## src/rtl/acc_uart_sender_pkg.sv

```systemverilog
// Shared types and constants for the accumulator UART sender.
// State encoding and byte-count helper.
package acc_uart_sender_pkg;

  localparam logic [2:0] S_IDLE  = 3'd0;
  localparam logic [2:0] S_LOAD  = 3'd1;
  localparam logic [2:0] S_START = 3'd2;
  localparam logic [2:0] S_WAIT  = 3'd3;
  localparam logic [2:0] S_NEXT  = 3'd4;
  localparam logic [2:0] S_DONE  = 3'd5;

  typedef enum logic [2:0] {
    IDLE  = S_IDLE,
    LOAD  = S_LOAD,
    START = S_START,
    WAIT  = S_WAIT,
    NEXT  = S_NEXT,
    DONE  = S_DONE
  } state_t;

  localparam int N_BUS_DEF   = 16;
  localparam int N_DATA_DEF  = 8;
  localparam int N_BYTES_DEF = N_BUS_DEF / N_DATA_DEF;

  function automatic int n_bytes(input int nbus, input int ndata);
    return nbus / ndata;
  endfunction

endpackage

```

## src/rtl/acc_uart_sender_edge.sv

```systemverilog
// Registered rising-edge detector.
// Sample resets high so a level held through reset never fires.
module edge_detect_rise (
  input  logic i_clk,
  input  logic i_rst_n,
  input  logic i_sig,
  output logic o_pulse
);

  logic sample;

  // one-cycle pulse when the input goes 0 -> 1
  always_ff @(posedge i_clk) begin
    if (!i_rst_n) begin
      sample  <= 1'b1;
      o_pulse <= 1'b0;
    end else begin
      sample  <= i_sig;
      o_pulse <= i_sig & ~sample;
    end
  end

endmodule

```

## src/rtl/acc_uart_sender.sv

```systemverilog
// Sends a captured accumulator value, MSB byte first,
// to an external UART transmitter on a halt rising edge.
module acc_uart_sender
  import acc_uart_sender_pkg::*;
#(
  parameter int N_BUS  = 16,
  parameter int N_DATA = 8
) (
  input  logic              i_clk,
  input  logic              i_rst_n,
  input  logic [N_BUS-1:0]  i_ACC,
  input  logic              i_halt,
  input  logic              i_tx_done,
  output logic              o_tx_start,
  output logic [N_DATA-1:0] o_tx_data,
  output logic              o_busy,
  output logic              o_done
);

  localparam int NB = n_bytes(N_BUS, N_DATA);
  localparam int CW = (NB > 1) ? $clog2(NB) : 1;
  localparam logic [CW-1:0] CNT_TOP = CW'(NB - 1);

  state_t           state;
  logic [N_BUS-1:0] shadow;
  logic [CW-1:0]    cnt;
  logic [CW-1:0]    cnt_dec;
  logic             halt_rise;

  assign cnt_dec = cnt - CW'(1);

  edge_detect_rise u_edge (
    .i_clk   (i_clk),
    .i_rst_n (i_rst_n),
    .i_sig   (i_halt),
    .o_pulse (halt_rise)
  );

  // control FSM with registered outputs
  always_ff @(posedge i_clk) begin
    if (!i_rst_n) begin
      state      <= IDLE;
      shadow     <= '0;
      cnt        <= '0;
      o_tx_start <= 1'b0;
      o_tx_data  <= '0;
      o_busy     <= 1'b0;
      o_done     <= 1'b0;
    end else begin
      unique case (state)
        IDLE: begin
          o_done <= 1'b0;
          if (halt_rise) begin
            state  <= LOAD;
            o_busy <= 1'b1;
          end
        end
        LOAD: begin
          shadow     <= i_ACC;
          cnt        <= CNT_TOP;
          o_tx_data  <= i_ACC[(NB-1)*N_DATA +: N_DATA];
          o_tx_start <= 1'b1;
          state      <= START;
        end
        START: begin
          o_tx_start <= 1'b0;
          state      <= WAIT;
        end
        WAIT: begin
          if (i_tx_done) state <= NEXT;
        end
        NEXT: begin
          if (cnt == '0) begin
            o_busy <= 1'b0;
            o_done <= 1'b1;
            state  <= DONE;
          end else begin
            cnt        <= cnt_dec;
            o_tx_data  <= shadow[int'(cnt_dec)*N_DATA +: N_DATA];
            o_tx_start <= 1'b1;
            state      <= START;
          end
        end
        DONE: begin
          o_done <= 1'b0;
          state  <= IDLE;
        end
        default: begin
          o_tx_start <= 1'b0;
          o_busy     <= 1'b0;
          o_done     <= 1'b0;
          state      <= IDLE;
        end
      endcase
    end
  end

endmodule

```

## config.mk

```make
export PLATFORM = ihp-sg13g2
export DESIGN_NAME = acc_uart_sender
export DESIGN_NICKNAME = d
export VERILOG_FILES = /design/src/rtl/acc_uart_sender_pkg.sv /design/src/rtl/acc_uart_sender_edge.sv /design/src/rtl/acc_uart_sender.sv
export SDC_FILE = /design/constraint.sdc
export NUM_CORES = 1
export LEC_CHECK = 0
export ABC_CLOCK_PERIOD_IN_PS = 950
export BUFFER_PORTS_ARGS = -buffer_cell sg13g2_buf_2
export CAP_MARGIN = 20
export CORE_UTILIZATION = 40
export DETAILED_ROUTE_END_ITERATION = 8
export PLACE_DENSITY = 0.74
export SETUP_SLACK_MARGIN = 0.3
export SLEW_MARGIN = 10
export SYNTH_ARGS = -nofsm -noshare
export SYNTH_HDL_FRONTEND = slang
export SYNTH_SLANG_ARGS = --single-unit
```

## constraint.sdc

```tcl
create_clock -name i_clk -period 0.95 [get_ports i_clk]
set_input_delay 0.1425 -clock i_clk [delete_from_list [all_inputs] [get_ports i_clk]]
set_output_delay 0.1425 -clock i_clk [all_outputs]
set_load 0.03 [all_outputs]
```

======== After elaboration in Yosys (flattened, before gate mapping) ========
Cells that the tools add are included.
cells by class
  $add $sub $neg .......................... 1
  bitwise logic cells ..................... 5
  shifts and indexed selects .............. 1
  muxes and demuxes ....................... 15
  reductions and logical operators ........ 10
  eq/ne operators ......................... 9
operator list
  cell                                                                     number
  8-bit case mux with 2 select lines                                       1
  16-bit by 5-bit indexed part select with 8-bit output                    1
  3-bit case mux with 5 select lines                                       1
  3-bit 2-to-1 mux                                                         3
  8-bit 2-to-1 mux                                                         1
  2-bit AND reduction                                                      4
  3-bit by 2-bit == test with 1-bit output, second input constant          2
  3-bit == test, second input constant                                     2
  2-bit inequality test, second input constant                             3
  1-bit case mux with 3 select lines                                       2
  3-bit OR reduction                                                       2
  1-bit 2-to-1 mux                                                         5
  1-bit inverter                                                           4
  1-bit case mux with 2 select lines                                       2
  4-bit OR reduction                                                       1
  3-bit by 1-bit == test with 1-bit output, second input constant          1
  3-bit logical NOT                                                        1
  3-bit AND reduction                                                      1
  2-bit by 1-bit inequality test with 1-bit output, second input constant  1
  2-bit nonzero test                                                       1
  1-bit AND                                                                1
  1-bit subtractor, second input constant                                  1
word-level totals
  bits of input ports ..................... 20
  register bits after elaboration ......... 33
  output and inout port bits .............. 11

======== Logic depth before layout (Yosys ltp) ========
Gate-level depths: netlist of run 1.
  depth in word-level cells ............... 4
  mapped depth ............................ 7
  depth with buffers taken out ............ 4

======== Modules after synthesis ========
Synthesis of run 1 repeated with hierarchy kept, for this count alone.
unflattened totals
  cells, all modules ...................... 145
  area, all modules ....................... 2396.8 um^2
modules (own cells, without submodules)
  module            seq. area each (um^2)  area each (um^2)  times used  cells each
  acc_uart_sender   1175.7                 2262.5            1           139
  edge_detect_rise  98.0                   134.3             1           6

======== Worst setup path after synthesis of run 1 ========
No wires, ideal clock.
  path type ............................... reg2reg
  start point ............................. register state[0]
  end point ............................... register o_tx_data[4]
  period minus slack after synthesis ...... 857 ps
  arrival time ............................ 729 ps
  slack ................................... 93 ps
  cell stages (with the launch flop) ...... 7
  cell sequence ........................... dfrbpq_1 > buf_8 > nand3b_1 > buf_4 > a21oi_2 > nand2b_1 > a21oi_1
on the way
  word-level cells in the longest chain between the ends .. 3
  elaborated cells between the ends (all ways) .. 6
  classes of those cells .................. 3 x eq/ne; 1 x mux; 2 x reduce/logical
ends and longest elaborated chain
  item                                                                       line                   source
  start, declared                                                            acc_uart_sender.sv:24  state_t state;
  start signal, assigned                                                     acc_uart_sender.sv:42  state <= IDLE;
  start signal, assigned                                                     acc_uart_sender.sv:54  state <= LOAD;
  start signal, assigned                                                     acc_uart_sender.sv:63  state <= START;
  3-bit == test or 3-bit by 1-bit == test with 1-bit output (tied branches)  acc_uart_sender.sv:50  unique case (state)
  2-bit inequality test (no line) or 2-bit nonzero test (tied branches)      n/a
  2-bit AND reduction (no line)                                              n/a
  end signal, assigned                                                       acc_uart_sender.sv:61  o_tx_data <= i_ACC[(NB-1)*N_DATA +: N_DATA];
  end signal, assigned                                                       acc_uart_sender.sv:79  o_tx_data <= shadow[int'(cnt_dec)*N_DATA +: N_DATA];
  end, declared                                                              acc_uart_sender.sv:15  output logic [N_DATA-1:0] o_tx_data,
Several ways; a longest one is shown, not always the timed one.
A chain may end at the register's enable or synchronous reset.

======== Worst setup path after layout of run 1 ========
  start point ............................. register state[2]
  end point ............................... register shadow[6]
on the way
  word-level cells in the longest chain between the ends .. 1
ends and longest elaborated chain
  item                                      line                   source
  3-bit by 1-bit == test with 1-bit output  acc_uart_sender.sv:50
  end signal, assigned                      acc_uart_sender.sv:59  shadow <= i_ACC;
  end, declared                             acc_uart_sender.sv:25  logic [N_BUS-1:0] shadow;
Every way passes these cells.

==> out/results.tsv, run 1 <==
metric	value	unit
status	finished clean	
routed len/inst	22.7	µm
max-fanout violation count	0	
Finished Layout Cells	225	
Clk Latency, worst-skew pair	0.20	ns
Cells after DPL	206	
Synth Register Bits	26	
layout cell share with drive strength beyond 1	38.7	%
Starting Density	41.6	%
global-route wire length before repair	7890	µm
DR iter-0 viols	55	
largest net degree at the start of global routing	9	
post-route antenna net violation count	0	
DR DRC count	0	
GRT Util Overall	5.88	%
GR Util Metal4	0.494	%
drt via density	5.29	
std cell rows	20	
syn_area_per_cell	16.6	µm²
tap cells	0	
fin util	57.5	%
Rel. slew slack	92.3	%
yosys warns	1	
worst reg-to-reg setup slack	0.08	ns
area leader, netlist	dfrbpq_1	
Metal2 Usage GRT	16.5	%
Yosys top cell area share	52.4	%
hold_buf cts	0	
GPL Wtd Cong	0.467	
clk_skew	0.00129	ns
Worst setup SP type	flop	
post-synthesis sequential area ratio	52.4	%
Psw	0.635	mW
post-placement setup slack	0.0131	ns
number of global-route vias before repair	1234	
sequential share of power	61.0	%
final hold slack	0.110	ns
Total Neg Setup Slack	0	ns
cts bufs inserted	5	
Setup Crit Path Kind	reg -> reg	
P_leak	178	nW
core area	5840	µm²
Die ar.	12800	µm²
Placed Area	2880	µm²
crit path max fanout	6	
via count	1190	
Metal2 Wirelength	3110	µm
main flop type after synthesis	dfrbpq_1	
hold crit path type	in -> reg	
Metal3 wire len	1810	µm
Clock Tree Root	buf_4	
max-cap viol count	0	
Peak Freq	1150	MHz
Design Area, Final	3360	µm²
Die W	113	µm
placed wire-length estimate	3690	µm
CP required	1.02	ns
Logic pwr share	23.7	%
Max Slew Vio Count	0	
Tmin final	0.866	ns
initial antenna violation count	0	
Netlist Area Pre-Place	2430	µm²
nets@finish	245	
# port buffers	30	
cells taking the most area after synthesis	dfrbpq_1, o21ai_1, a21oi_1	
clock sink count	26	
switching share of power	22.6	%
Reg clk slew, reported paths	0.05	ns
final WL	5100	µm
WP data arrival	0.94	ns
Netlist cell types	28	
Peak VDD IR	10700	µV
internal cell power	2.18	mW
Clock Path Buffers	2	
ant diodes	0	
Setup crit end kind	flop	
P per Cell Area	838	nW/µm²
GRT overflow	0	
endpoints failing hold	0	
Chip Height	113	µm
P&R area growth vs syn	38.0	%
PnR worst setup slack	0.0838	ns
RSZ-0062 raised after global routing	true	
Total Power	2.81	mW
final cycle utilization of the critical path	91.2	%
IO Count	31	
commonest non-fill, non-tap cells in the layout	o21ai_1, buf_2, tiehi	
Clock Power Share	15.3	%
TritonCTS clock tree	built	
cells after synthesis	147	
routing usage on Metal3	7.68	%
busiest grt layer	Metal2	
most common cell after layout, fill and taps aside	o21ai_1	
htree depth	2	
drt pass-1 iters	4	
Least-Margin Pin Slew	0.192	ns
Finish-stage setup viols	0	
wire length on Metal4	178	µm
cell usage after synthesis (2+ instances only):
| cell | number |
|---|---|
| nor2_2 | 2 |
| o21ai_1 | 30 |
| nand2_1 | 8 |
| dfrbpq_1 | 26 |
| nor2b_1 | 3 |
| buf_8 | 2 |
| buf_4 | 3 |
| nand2_2 | 5 |
| nand3_1 | 3 |
| a22oi_1 | 2 |
| nand2b_1 | 2 |
| a21oi_1 | 18 |
| or2_1 | 7 |
| nor3_1 | 2 |
| buf_1 | 7 |
| a21oi_2 | 6 |
| inv_1 | 8 |
| nor2_1 | 3 |
cell families after synthesis:
group / after synthesis / synth area share [%]
buffers and inverters: 21 / 7.98
other: 1 / 0.298
AO/OA/AOI/OAI: 57 / 22.9
flip-flops: 26 / 52.4
multiplexers: 1 / 0.746
AND/OR/NAND/NOR: 41 / 15.7
worst paths after layout:
| kind | from | endpoint | cells past startpoint |
|---|---|---|---|
| setup / recovery | state[2] | shadow[6] | 5 |
| hold reg to reg | u_edge.sample | u_edge.o_pulse | 1 |
| setup reg to reg | state[2] | shadow[6] | 5 |
| hold / removal | i_halt | u_edge.o_pulse | 3 |
metal layers:
| layer | vias up | share of wire, % |
|---|---|---|
| Metal1 | 650 | - |
| Metal2 | 516 | 61 |
| Metal3 | 24 | 36 |
| Metal4 | 0 | 3.5 |
| Metal5 | - | 0 |
critical path, stage by stage, from the launching register on:
cell,delay [ns]
dfrbpq_2,0.20
nand2b_2,0.16
nor2_2,0.14
buf_8,0.12
nand2_2,0.06
a21oi_2,0.07
sequential cells by signal, summed over array words and instances (netlist names):
signal	flops
o_busy	1
state	3
u_edge.o_pulse	1
o_tx_data	8
o_done	1
shadow	9
cnt	1
o_tx_start	1
u_edge.sample	1
area by class of cell:
class                           instances  area, µm²
Tie cell                               26        189
Timing Repair Buffer                   59        737
Inverter                                8       47.2
Clock inverter                          2       10.9
Fill cell                             334       2490
Sequential cell                        26       1300
Clock buffer                            5       72.6
Multi-Input combinational cell         99       1000
repair_timing:
action	4_1_cts	5_1_grt
pin swaps	7	11
gates resized for setup	52	5
cloned	0	0
setup buffers	5	7
setup endpoints to repair	35	35
power groups by stage:
stage	Sequential [mW]	Combinational [mW]	Clock, mW
global route	1.72	0.724	0.497
floorplan	1.75	0.315	0
global placement	1.70	0.465	0
finish	1.71	0.667	0.431
detailed placement	1.71	0.470	0
CTS	1.71	0.624	0.447
Power figures use the tool's default switching activity.
==> run 2: changes to the inputs <==
Settings changed: CELL_PAD_IN_SITES_DETAIL_PLACEMENT from default to 1, CELL_PAD_IN_SITES_GLOBAL_PLACEMENT from default to 1, PLACE_DENSITY 0.74 to 0.88.
==> run 2 against run 1 <==
Largest power group unchanged. Core utilization grew 1.5 points. Hold slack improved by 0.0043 ns. Via count up 13%. Final cell count increased by 2.2%. Cell area is 2.6% higher. Clock skew rose by 0.0086 ns. Routed wire length up 26%. Clock power rose by 3%. Critical path depth stayed put. Flip-flop and latch count is the same. Maximum frequency down 5.1%. Total power grew 4.1%.
==> out/results.tsv, run 2 (same netlist as run 1, synthesis figures left out) <==
metric	value	unit	change
status	finished clean		
fillcell total	399		+19%
crit path max fanout	7		+1
Peak VDD IR	5870	µV	-45%
TritonCTS clock tree	built		
initial antenna violation count	0		unchanged
nets@finish	250		+2.0%
DR iter-0 viols	99		+80%
Slowest-stage cell, CP	dfrbpq_2		
worst reg-to-reg setup slack	0.04	ns	-0.05 ns
hold_buf cts	0		unchanged
Peak Freq	1100	MHz	-5.1%
GRT Util Overall	7.07	%	+1.2 points
Cells after DPL	208		+0.97%
Finished Layout Cells	230		+2.2%
drt via density	5.85		+11%
htree depth	2		unchanged
cts bufs inserted	5		unchanged
Tmin final	0.913	ns	+0.0467 ns
Clk Latency, worst-skew pair	0.20	ns	about the same
final cycle utilization of the critical path	96.1	%	+4.9 points
reg2reg path depth	5		unchanged
commonest non-fill, non-tap cells in the layout	o21ai_1, buf_2, tiehi		
CP required	1.03	ns	about the same
Setup Crit Path Kind	reg -> reg		
via count	1346		+13%
clk_skew	0.00991	ns	+0.00862 ns
ant diodes	0		unchanged
core area	5840	µm²	unchanged
Chip Height	113	µm	unchanged
Worst setup SP type	flop		
RSZ-0062 raised after global routing	true		
Largest regs	shadow: 9 flops, o_tx_data: 8 flops, state: 3 flops		
Setup crit end kind	flop		
critical path endpoint	o_tx_data[6]		
Reg area	1300	µm²	+0.14%
Rel. slew slack	92.2	%	-0.11 points
clock sink count	26		unchanged
Total Neg Setup Slack	0	ns	unchanged
r2r startpoint	state[2]		
P per Cell Area	849	nW/µm²	+1.4%
Logic pwr share	26.0	%	+2.3 points
layout cell share with drive strength beyond 1	40.9	%	+2.2 points
Die W	113	µm	unchanged
sequential share of power	58.7	%	-2.3 points
tap cells	0		unchanged
wire length on Metal4	412	µm	+130%
fin util	59.0	%	+1.5 points
Psw	0.702	mW	+10%
switching share of power	24.0	%	+1.4 points
GPL Wtd Cong	0.480		+2.8%
Clock Tree Root	buf_4		
beginning of the critical path	state[2]		
Least-Margin Pin Slew	0.195	ns	+0.00280 ns
Die ar.	12800	µm²	unchanged
number of global-route vias before repair	1424		+15%
Finish-stage setup viols	0		unchanged
GRT overflow	0		unchanged
Largest register FFs	9		unchanged
largest net degree at the start of global routing	9		unchanged
Clock Power Share	15.2	%	about the same
IO Count	31		unchanged
max-fanout violation count	0		unchanged
P_leak	149	nW	-17%
internal cell power	2.22	mW	+2.2%
R2R Path End	o_tx_data[6]		
global-route wire length before repair	9580	µm	+21%
Starting Density	41.6	%	unchanged
most common cell after layout, fill and taps aside	o21ai_1		
# port buffers	30		unchanged
WP data arrival	0.99	ns	+0.05 ns
Clock Path Buffers	2		unchanged
max-cap viol count	0		unchanged
drt pass-1 iters	4		unchanged
routed len/inst	27.8	µm	+23%
PnR worst setup slack	0.0371	ns	-0.0467 ns
Reg clk slew, reported paths	0.05	ns	about the same
Multi-input gate area	1010	µm²	+1.1%
Max Slew Vio Count	0		unchanged
Biggest register	shadow		
Metal3 wire len	2320	µm	+28%
final WL	6400	µm	+26%
Metal2 Wirelength	3670	µm	+18%
origin of the worst min-delay path	i_ACC[0]		
hold crit path type	in -> reg		
post-placement setup slack	0.0229	ns	+0.00985 ns
P&R area growth vs syn	41.6	%	
DR DRC count	0		unchanged
std cell rows	20		unchanged
max incr delay on CP	0.20	ns	about the same
placed wire-length estimate	4260	µm	+16%
crit-path cells	nand2b_2 -> a21oi_2 -> buf_8 -> o21ai_1 -> a21oi_1		
post-route antenna net violation count	0		unchanged
endpoints failing hold	0		unchanged
==> run 2: cell count changes in the layout (fill, tap and decap cells not counted), sizes merged <==
cell / delta
buf: +5
==> run 2: timing repair <==
| action | 4_1_cts | 5_1_grt |
|---|---|---|
| setup endpoints to repair | 35 | 35 |
| setup buffers | 9 | 6 |
| pin swaps | 13 | 19 |
| endpoints found under the hold margin | 0 | 0 |
| gates resized for setup | 48 | 16 |
==> run 2: worst min-delay path by stage <==
stage | to | slack, ns | depth (start not counted)
after floorplan | u_edge.o_pulse | 0.22 | 1
after global placement | u_edge.o_pulse | 0.23 | 1
after detailed placement | u_edge.o_pulse | 0.23 | 1
after CTS | shadow[3] | 0.11 | 3
after global routing | shadow[6] | 0.10 | 3
final | shadow[0] | 0.11 | 3
==> run 2: critical path: cells and delay by family, from the launching register on <==
kind	cells	cell delay, ns
AO/OA/AOI/OAI	3	0.31
flip-flops	1	0.20
AND/OR/NAND/NOR	1	0.16
buffers and inverters	1	0.11
==> run 2: area by class of cell <==
cell class,count,area share (%)
clock buffers,5,2.11
tie cells,26,5.48
clock inverters,2,0.316
multi-input cells,99,29.4
inverters,8,1.26
flip-flops and latches,26,37.7
repair buffers,64,23.7
==> run 2: layer usage <==
metal	track usage (%)	part of all wire, %
Metal2	19.0	57
Metal3	9.58	36
Metal4	1.03	6.4
Metal5	0	0
==> run 2: power groups by stage <==
stage	clock network, mW	logic, mW	registers, mW
after floorplan	0	0.315	1.75
after global placement	0	0.491	1.70
after detailed placement	0	0.515	1.71
after CTS	0.447	0.677	1.71
after global routing	0.495	0.813	1.73
final	0.446	0.761	1.72
==> run 2: through the flow <==
stage | instance area [µm²] | hold WS, ns | power, mW
after floorplan | 2640 | 0.222 | 2.06
after global placement | 2920 | 0.226 | 2.19
after detailed placement | 2920 | 0.234 | 2.23
after CTS | 3330 | 0.111 | 2.84
after global routing | 3450 | 0.105 | 3.03
final | 3450 | 0.114 | 2.93
==> run 3: changes to the inputs <==
Settings changed: PLACE_DENSITY 0.88 to default, PLACE_DENSITY_LB_ADDON from default to 0.1.
==> run 3 against run 2 <==
Clock power fell by 1%. Die area did not move. Sequential power barely moved. Non-clock buffer count rose by 2. Clock skew fell by 0.0074 ns. First-iteration DRC count fell by 18%. Cell area fell by 0.21%. Setup slack improved by 0.036 ns. Core utilization fell by 0.12 points. Global-route usage fell by 1.0 points. Final cell count rose by 0.87%. Combinational power fell by 2%. Largest cell class unchanged.
==> out/results.tsv, run 3 (same netlist as run 1, synthesis figures left out) <==
metric	value	unit	change
status	finished clean		
number of global-route vias before repair	1318		-7.4%
post-route antenna net violation count	0		unchanged
DR iter-0 viols	81		-18%
Metal2 Wirelength	3050	µm	-17%
via count	1256		-6.7%
IO Count	31		unchanged
commonest non-fill, non-tap cells in the layout	o21ai_1, tiehi, buf_2		
tap cells	0		unchanged
htree depth	2		unchanged
DR DRC count	0		unchanged
CP required	1.02	ns	about the same
Die W	113	µm	unchanged
max-fanout violation count	0		unchanged
layout cell share with drive strength beyond 1	37.9	%	-2.9 points
Max Slew Vio Count	0		unchanged
Slowest-stage cell, CP	dfrbpq_2		
hold crit path type	in -> reg		
Rel. slew slack	93.2	%	+0.97 points
RSZ-0062 raised after global routing	true		
max incr delay on CP	0.21	ns	about the same
Clk Latency, worst-skew pair	0.20	ns	about the same
P&R area growth vs syn	41.3	%	
GR Util Metal4	0	%	-1.0 points
Finish-stage setup viols	0		unchanged
Total Neg Setup Slack	0	ns	unchanged
most common cell after layout, fill and taps aside	o21ai_1		
GPL Wtd Cong	0.474		-1.4%
Metal2 Usage GRT	15.6	%	-3.4 points
Metal3 wire len	2320	µm	-0.26%
endpoints failing hold	0		unchanged
Peak VDD IR	5480	µV	-6.6%
initial antenna violation count	0		unchanged
P_leak	153	nW	+2.7%
routing usage on Metal3	9.41	%	-0.17 points
Starting Density	41.6	%	unchanged
crit-path cells	nand3b_1 -> buf_2 -> or2_1 -> o21ai_1 -> a21oi_1		
nets@finish	252		+0.80%
placed wire-length estimate	3930	µm	-7.8%
largest net degree at the start of global routing	9		unchanged
ant diodes	0		unchanged
post-placement setup slack	0.0199	ns	-0.00303 ns
clk_skew	0.00252	ns	-0.00739 ns
Least-Margin Pin Slew	0.171	ns	-0.0243 ns
drt pass-1 iters	4		unchanged
Reg clk slew, reported paths	0.05	ns	about the same
P per Cell Area	842	nW/µm²	-0.84%
final cycle utilization of the critical path	92.3	%	-3.8 points
cts bufs inserted	5		unchanged
Total Power	2.89	mW	-1.1%
# port buffers	30		unchanged
clock sink count	26		unchanged
Setup crit end kind	flop		
Worst setup SP type	flop		
GRT Util Overall	6.06	%	-1.0 points
Chip Height	113	µm	unchanged
Largest register FFs	9		unchanged
Tmin final	0.877	ns	-0.0361 ns
Setup Crit Path Kind	reg -> reg		
GRT overflow	0		unchanged
drt via density	5.41		-7.5%
busiest grt layer	Metal2		
Peak Freq	1140	MHz	+4.1%
Clock Tree Root	buf_4		
WP data arrival	0.95	ns	-0.04 ns
routed len/inst	23.6	µm	-15%
Die ar.	12800	µm²	unchanged
Clock Path Buffers	2		unchanged
Biggest register	shadow		
max-cap viol count	0		unchanged
PnR worst setup slack	0.0732	ns	+0.0361 ns
TritonCTS clock tree	built		
core area	5840	µm²	unchanged
Largest regs	shadow: 9 flops, o_tx_data: 8 flops, state: 3 flops		
global-route wire length before repair	8360	µm	-13%
std cell rows	20		unchanged
crit path max fanout	7		unchanged
wire length on Metal4	105	µm	-75%
final WL	5470	µm	-15%
run 3: final cells by class:
cell class | count | area, µm²
clock inverter | 2 | 10.9
sequential | 26 | 1300
tie | 26 | 189
inverter | 8 | 43.5
multi-input combinational | 99 | 1020
clock buffer | 5 | 72.6
timing repair buffer | 66 | 809
fill | 392 | 2400
run 3: power by group:
group / switching [mW] / internal, mW
Combinational: 0.367 / 0.375
Sequential: 0.0621 / 1.65
Clock: 0.239 / 0.201
run 3: worst paths after layout:
check | from | end | slack (ns) | cells past startpoint
max | state[0] | o_tx_data[0] | 0.07 | 5
min | i_halt | u_edge.o_pulse | 0.11 | 3
max reg2reg | state[0] | o_tx_data[0] | 0.07 | 5
min reg2reg | u_edge.sample | u_edge.o_pulse | 0.24 | 1
run 3: repair_timing:
item                       CTS  global route
resized for setup           45            18
hold endpoints to repair     0             0
hold buffers                 0             0
pin swaps                    6             6
setup buffers               11             7
setup endpoints to repair   35            34
run 3: stage by stage:
stage	util, %	std cells	instance area (µm²)	hold WS, ns
after floorplan	-	172	2640	0.222
after global placement	49.3	207	2880	0.226
after detailed placement	49.3	207	2880	0.230
after CTS	56.3	225	3290	0.105
after global routing	58.9	232	3440	0.103
final	58.9	232	3440	0.110
run 3: routing by layer:
metal   vias to the layer above  part of all wire (%)
Metal1                      662                     -
Metal2                      577                    56
Metal3                       17                    42
Metal4                        0                   1.9
Metal5                        -                     0
run 3: critical path: cells and delay by family (launching register included):
| family | cells | cell delay (ns) |
|---|---|---|
| AOI/OAI and AO/OA | 2 | 0.12 |
| buffers and inverters | 1 | 0.15 |
| and+or+nand+nor | 2 | 0.27 |
| DFF | 1 | 0.21 |
